--- src/rtl/phy_mem_access_arbiter.sv ---
`default_nettype none
// ============================================================================
// Module   : phy_mem_access_arbiter
// Brief    : Round-robin arbiter that shares one physical memory port among the
//            I-refill, D-refill and uncachable requesters. It keeps one
//            transaction in flight and rejects IO-flagged addresses.
//            Optional watchdog: define PHY_MEM_ARB_TIMEOUT_EN.
// Revision : 1.0  initial release
// ============================================================================
module phy_mem_access_arbiter #(
    parameter int NUM_REQ        = 3,
    parameter int PHY_ADDR_WIDTH = 30,
    parameter int DATA_WIDTH     = 32,
    parameter int TIMEOUT_CYCLES = 256
) (
    input  logic                              clk,
    input  logic                              rst,
    input  logic [NUM_REQ-1:0]                reqValid,
    input  logic [NUM_REQ*PHY_ADDR_WIDTH-1:0] reqAddr,
    input  logic [NUM_REQ-1:0]                reqWrite,
    input  logic [NUM_REQ*DATA_WIDTH-1:0]     reqWData,
    output logic [NUM_REQ-1:0]                reqGrant,
    output logic [NUM_REQ-1:0]                respValid,
    output logic [NUM_REQ-1:0]                respError,
    output logic [DATA_WIDTH-1:0]             respData,
    output logic                              memReq,
    output logic [PHY_ADDR_WIDTH-3:0]         memAddr,
    output logic                              memWrite,
    output logic [DATA_WIDTH-1:0]             memWData,
    input  logic                              memReady,
    input  logic                              memRespValid,
    input  logic [DATA_WIDTH-1:0]             memRData
);

    localparam int IDX_W = (NUM_REQ > 1) ? $clog2(NUM_REQ) : 1;
    localparam int RAW_W = PHY_ADDR_WIDTH - 2;

    typedef enum logic [1:0] {
        ST_IDLE    = 2'd0,
        ST_ISSUE   = 2'd1,
        ST_WAIT_RD = 2'd2,
        ST_RESP    = 2'd3
    } state_t;

    state_t                  r_state;
    state_t                  w_nextState;
    logic [IDX_W-1:0]        r_rrPtr;
    logic [IDX_W-1:0]        r_idx;
    logic [RAW_W-1:0]        r_addr;
    logic                    r_write;
    logic [DATA_WIDTH-1:0]   r_wData;
    logic [DATA_WIDTH-1:0]   r_rData;
    logic                    r_err;
    logic [NUM_REQ-1:0]      r_grant;

    int                      w_cand;
    logic                    w_winFound;
    logic [IDX_W-1:0]        w_winIdx;
    logic [RAW_W-1:0]        w_winRaw;
    logic                    w_winIo;
    logic [DATA_WIDTH-1:0]   w_winWData;
    logic                    w_wdogExpired;
    logic [NUM_REQ-1:0]      w_idxOneHot;

    // First asserted request at or after the round-robin pointer, with wrap.
    always_comb begin
        w_cand     = 0;
        w_winFound = 1'b0;
        w_winIdx   = '0;
        for (int i = 0; i < NUM_REQ; i++) begin
            w_cand = int'(r_rrPtr) + i;
            if (w_cand >= NUM_REQ) begin
                w_cand = w_cand - NUM_REQ;
            end
            if (!w_winFound && reqValid[w_cand]) begin
                w_winFound = 1'b1;
                w_winIdx   = IDX_W'(w_cand);
            end
        end
        w_winRaw   = reqAddr[w_winIdx*PHY_ADDR_WIDTH +: RAW_W];
        w_winIo    = reqAddr[w_winIdx*PHY_ADDR_WIDTH + RAW_W];
        w_winWData = reqWData[w_winIdx*DATA_WIDTH +: DATA_WIDTH];
    end

`ifdef PHY_MEM_ARB_TIMEOUT_EN
    localparam int WD_W = $clog2(TIMEOUT_CYCLES) + 1;
    logic [WD_W-1:0] r_wdog;

    assign w_wdogExpired = ((r_state == ST_ISSUE) || (r_state == ST_WAIT_RD))
                           && (r_wdog == WD_W'(TIMEOUT_CYCLES - 1));

    // Held at zero outside ISSUE/WAIT_RD so every ISSUE entry starts from zero.
    always_ff @(posedge clk) begin
        if (!rst) begin
            r_wdog <= '0;
        end else if ((r_state == ST_ISSUE) || (r_state == ST_WAIT_RD)) begin
            r_wdog <= r_wdog + WD_W'(1);
        end else begin
            r_wdog <= '0;
        end
    end
`else
    assign w_wdogExpired = 1'b0;
`endif

    always_comb begin
        w_nextState = r_state;
        case (r_state)
            ST_IDLE: begin
                if (w_winFound) begin
                    w_nextState = w_winIo ? ST_RESP : ST_ISSUE;
                end
            end
            ST_ISSUE: begin
                if (memReady) begin
                    w_nextState = r_write ? ST_RESP : ST_WAIT_RD;
                end else if (w_wdogExpired) begin
                    w_nextState = ST_RESP;
                end
            end
            ST_WAIT_RD: begin
                if (memRespValid || w_wdogExpired) begin
                    w_nextState = ST_RESP;
                end
            end
            ST_RESP: begin
                w_nextState = ST_IDLE;
            end
            default: begin
                w_nextState = ST_IDLE;
            end
        endcase
    end

    always_ff @(posedge clk) begin
        if (!rst) begin
            r_state <= ST_IDLE;
            r_rrPtr <= '0;
            r_idx   <= '0;
            r_addr  <= '0;
            r_write <= 1'b0;
            r_wData <= '0;
            r_rData <= '0;
            r_err   <= 1'b0;
            r_grant <= '0;
        end else begin
            r_state <= w_nextState;
            r_grant <= '0;
            case (r_state)
                ST_IDLE: begin
                    if (w_winFound) begin
                        r_idx   <= w_winIdx;
                        r_addr  <= w_winRaw;
                        r_write <= reqWrite[w_winIdx];
                        r_wData <= w_winWData;
                        r_err   <= w_winIo;
                        r_rData <= '0;
                        r_grant <= NUM_REQ'(1) << w_winIdx;
                    end
                end
                ST_ISSUE: begin
                    if (!memReady && w_wdogExpired) begin
                        r_err   <= 1'b1;
                        r_rData <= '0;
                    end
                end
                ST_WAIT_RD: begin
                    if (memRespValid) begin
                        r_rData <= memRData;
                    end else if (w_wdogExpired) begin
                        r_err   <= 1'b1;
                        r_rData <= '0;
                    end
                end
                ST_RESP: begin
                    r_rrPtr <= (r_idx == IDX_W'(NUM_REQ - 1)) ? '0 : r_idx + IDX_W'(1);
                end
                default: ;
            endcase
        end
    end

    // Memory-side outputs are gated by state so they read zero whenever idle.
    assign w_idxOneHot = NUM_REQ'(1) << r_idx;
    assign reqGrant    = r_grant;
    assign respValid   = (r_state == ST_RESP) ? w_idxOneHot : '0;
    assign respError   = (r_state == ST_RESP && r_err) ? w_idxOneHot : '0;
    assign respData    = (r_state == ST_RESP) ? r_rData : '0;
    assign memReq      = (r_state == ST_ISSUE);
    assign memAddr     = (r_state == ST_ISSUE) ? r_addr : '0;
    assign memWrite    = (r_state == ST_ISSUE) && r_write;
    assign memWData    = (r_state == ST_ISSUE) ? r_wData : '0;

endmodule
`default_nettype wire

--- config.mk ---
export PLATFORM = ihp-sg13g2
export DESIGN_NAME = phy_mem_access_arbiter
export DESIGN_NICKNAME = d
export VERILOG_FILES = /design/src/rtl/phy_mem_access_arbiter.sv
export SDC_FILE = /design/constraint.sdc
export NUM_CORES = 1
export LEC_CHECK = 0
export BUFFER_PORTS_ARGS = -buffer_cell sg13g2_buf_2
export CAP_MARGIN = 5
export CORE_ASPECT_RATIO = 0.6
export CORE_MARGIN = 20
export CORE_UTILIZATION = 52
export CTS_CLUSTER_SIZE = 4
export DETAILED_ROUTE_END_ITERATION = 7
export GPL_ROUTABILITY_DRIVEN = 0
export PLACE_DENSITY = 0.9
export SLEW_MARGIN = 10
export SYNTH_ARGS = -nofsm -noshare
export SYNTH_HDL_FRONTEND = slang
export SYNTH_SLANG_ARGS = --single-unit
--- constraint.sdc ---
create_clock -name clk -period 1.4 [get_ports clk]
set_input_delay 0.21 -clock clk [delete_from_list [all_inputs] [get_ports clk]]
set_output_delay 0.21 -clock clk [all_outputs]
set_load 0.01 [all_outputs]
==> metrics.md <==
| Metric | Value |
|---|---|
| Outcome | finished, violations left |
| Failing checks | fanout limit |
| Initial antenna violation count | 0 |
| Final Skew | 0.006620 ns |
| Total GRT Usage | 12.96% |
| Final net count | 1752 |
| Compound-Gate Fraction of Synth Area | 22.12% |
| XOR/XNOR Fraction of Synth Area | 0% |
| Number of hold buffers added after cts | 0 |
| NetSw | 0.001985 W |
| Worst hold-check path type | input pin to flip-flop |
| Setup TNS | 0 ns |
| Cts bufs inserted | 17 |
| Area Growth Syn to Fin | 36.02% |
| Buffers plus inverters on the worst setup path | 4 |
| Hold slack final | 0.09731 ns |
| Leakage | 548.9 nW |
| Clock Path Buffers | 2 |
| Synthesized cell area | 0.01364 sq mm |
| Yosys warnings | 1 |
| Final WL | 41.37 mm |
| Slew @ Worst Pin | 0.2253 ns |
| PD cells | 486.8 mW/mm^2 |
| Slew HR | 91.01% |
| Placed Cells | 1499 |
| First-pass GRT wire length | 60.76 mm |
| Fin crit share | 95.13% |
| DIE HEIGHT | 165.4 microns |
| Remaining Overflow, GRT | 0 |
| PortBufs | 327 |
| CTS root buffer | buf_8 |
| Cell taking the most area after synthesis | dfrbpq_1 |
| Int Pwr | 0.007046 W |
| Post-Syn Instances | 1000 |
| Most frequent cells in the layout | 353 x buf_2, 191 x nor2_1, 160 x and2_1, 138 x inv_1, 126 x a221oi_1 |
| Simple-gate area share of the yosys netlist | 26.86% |
| RSZ-0062 raised after global routing | no |
| Residual DRC | 0 |
| H-tree levels | 4 |
| Number of synthesized register bits | 103 |
| Power share of the clock group | 29.3% |
| CTS tree | done |
| Initial drt markers | 641 |
| Sw Ratio | 21.98% |
| Hold Vio Cnt, Final | 0 |
| First-pass detailed-route iteration total | 5 |
| Synth top area share | 37.00% |
| Worst-Skew Late Latency | 0.30 ns |
| Commonest non-fill, non-tap cell in the layout | buf_2 |
| Mapped Avg Cell Area | 13.64 sq um |
| # Taps | 0 |
| Full die area | 0.04121 sq mm |
| Detailed Place HPWL | 34.56 mm |
| Fin util | 73.46% |
| DR vias | 8650 |
| Unique masters post-synth | 27 |
| Final setup vio count | 0 |
| Count of non-filler cells in the finished layout | 1531 |
| Ant. Diodes | 0 |
| Largest net degree at the start of global routing | 17 |
| Register share of total power | 50.6% |
| Synth area leaders | dfrbpq_1 37%, a221oi_1 13%, and2_1 11% |
| Worst Path Arrival | 1.12 ns |
| Startpoint types | flip-flop |
| Metal4 Usage GRT | 0.2757% |
| Clock Sinks | 103 |
| Reg clk slew, reported paths | 0.03 ns |
| Vias in the first global route | 8656 |
| WS Path Type | flip-flop to output port |
| Worst IR Drop VDD | 10720 uV |
| FMAX | 0.7509 GHz |
| Worst Path Required | 1.19 ns |
| Gr busiest metal | Metal2 |
| Post-synthesis sequential area ratio | 37.00% |
| Share of layout cells above drive strength 1 | 26.45% |
| Comb power frac | 20.0% |
| Mux share of post-synthesis cell area | 0.1330% |
| Max cap viols | 0 |
| Die width | 249.1 microns |
| GRT Metal3 Usage | 20.23% |
| Critical Path Max Stage Delay | 0.20 ns |
| ANT nets after route | 0 |
| Kind of cell adding the most delay to the critical path | buffers and inverters |
| Largest family of logic cells by synthesized area | simple AND/OR/NAND/NOR gates |
| Worst setup EP type | output port |
| DR WL/cell | 27.02 microns |
| I/O Pins | 331 |
| FP Rows | 32 |
| Initial Util | 54.00% |
| GRT Metal2 Usage | 32.98% |
| CP most frequent cell | buf_8 |
| Cell Chain, Critical Path | nor2b_2 > buf_8 > buf_1 > buf_8 > and2_1 > buf_2 |
| Vias per Instance | 5.650 |
| Minimum clock period | 1.332 ns |
| Slew Viols, Final | 0 |
| Crit path max fanout | 8 |
| Core ar. | 0.02526 sq mm |
| Critical-path top delay cell | dfrbpq_2 |
| Max-fanout violation count | 1 |
==> metrics by stage <==
step	area, sq um	worst slack, ns	total power, W
after floorplan	14380	0.3295	0.005646
after global placement	17650	0.04493	0.006255
after detailed placement	17650	-0.01384	0.006336
after CTS	18490	-0.003146	0.009013
after global routing	18550	0.0005969	0.009353
final	18550	0.06821	0.009032
==> registers in the layout (all words and copies together), names as in the netlist <==
register,flops
r_rData,32
r_wData,32
r_addr,28
r_write,1
r_rrPtr,2
r_state,2
reqGrant,3
r_err,1
r_idx,2
==> power groups by stage <==
stage | Combinational [W] | Clock (W) | Sequential [W]
2_1_floorplan | 0.00110 | 0 | 0.00455
3_3_place_gp | 0.00166 | 0 | 0.00459
3_5_place_dp | 0.00173 | 0 | 0.00461
4_1_cts | 0.00176 | 0.00268 | 0.00457
5_1_grt | 0.00197 | 0.00279 | 0.00459
6_report | 0.00181 | 0.00265 | 0.00457
==> metal layers <==
layer / vias to the layer above / wire (microns)
Metal4: 6 / 1983
Metal1: 4391 / -
Metal2: 3929 / 21400
Metal3: 324 / 17950
Metal5: - / 37
==> Yosys cell counts, drive strengths merged <==
master / n
a21o: 62
a21oi: 39
a221oi: 126
a22oi: 1
and2: 161
and3: 2
buf: 94
dfrbpq: 103
inv: 129
mux2: 1
nand2: 3
nand2b: 37
nand3: 33
nand3b: 1
nor2: 193
nor2b: 4
nor3: 3
nor4: 1
o21ai: 4
or2: 1
or3: 1
tiehi: 1
==> area by class of cell <==
cell class | count | area [sq um]
tie cells | 103 | 747.5
repair buffers | 497 | 4536
fillers | 1174 | 6704
clock buffers | 17 | 749.3
flip-flops and latches | 103 | 5049
inverters | 129 | 702.2
multi-input cells | 673 | 6719
clock inverters | 9 | 48.99
==> worst paths after layout <==
check / start / end / slack [ns] / depth (start not counted)
max: r_state[0]$_SDFFE_PN0P_ / memWData[0] / 0.07 / 6
min: rst / r_idx[0]$_SDFFE_PN0P_ / 0.1 / 2
max reg2reg: r_rrPtr[0]$_SDFFE_PN0P_ / r_addr[2]$_SDFFE_PN0P_ / 0.07 / 7
min reg2reg: r_rData[18]$_SDFFE_PN0P_ / r_rData[18]$_SDFFE_PN0P_ / 0.30 / 2
==> cells by family after synthesis <==
group,after synthesis
compound gates,232
buf+inv,223
flops,103
mux,1
other cells,1
simple gates,440
==> what timing repair did <==
action / CTS / global route
resized for setup: 9 / 8
endpoints found under the setup margin: 74 / 44
setup buffers: 2 / 4
pin swaps: 0 / 2
Note: power is estimated with default switching activity, not from simulation.
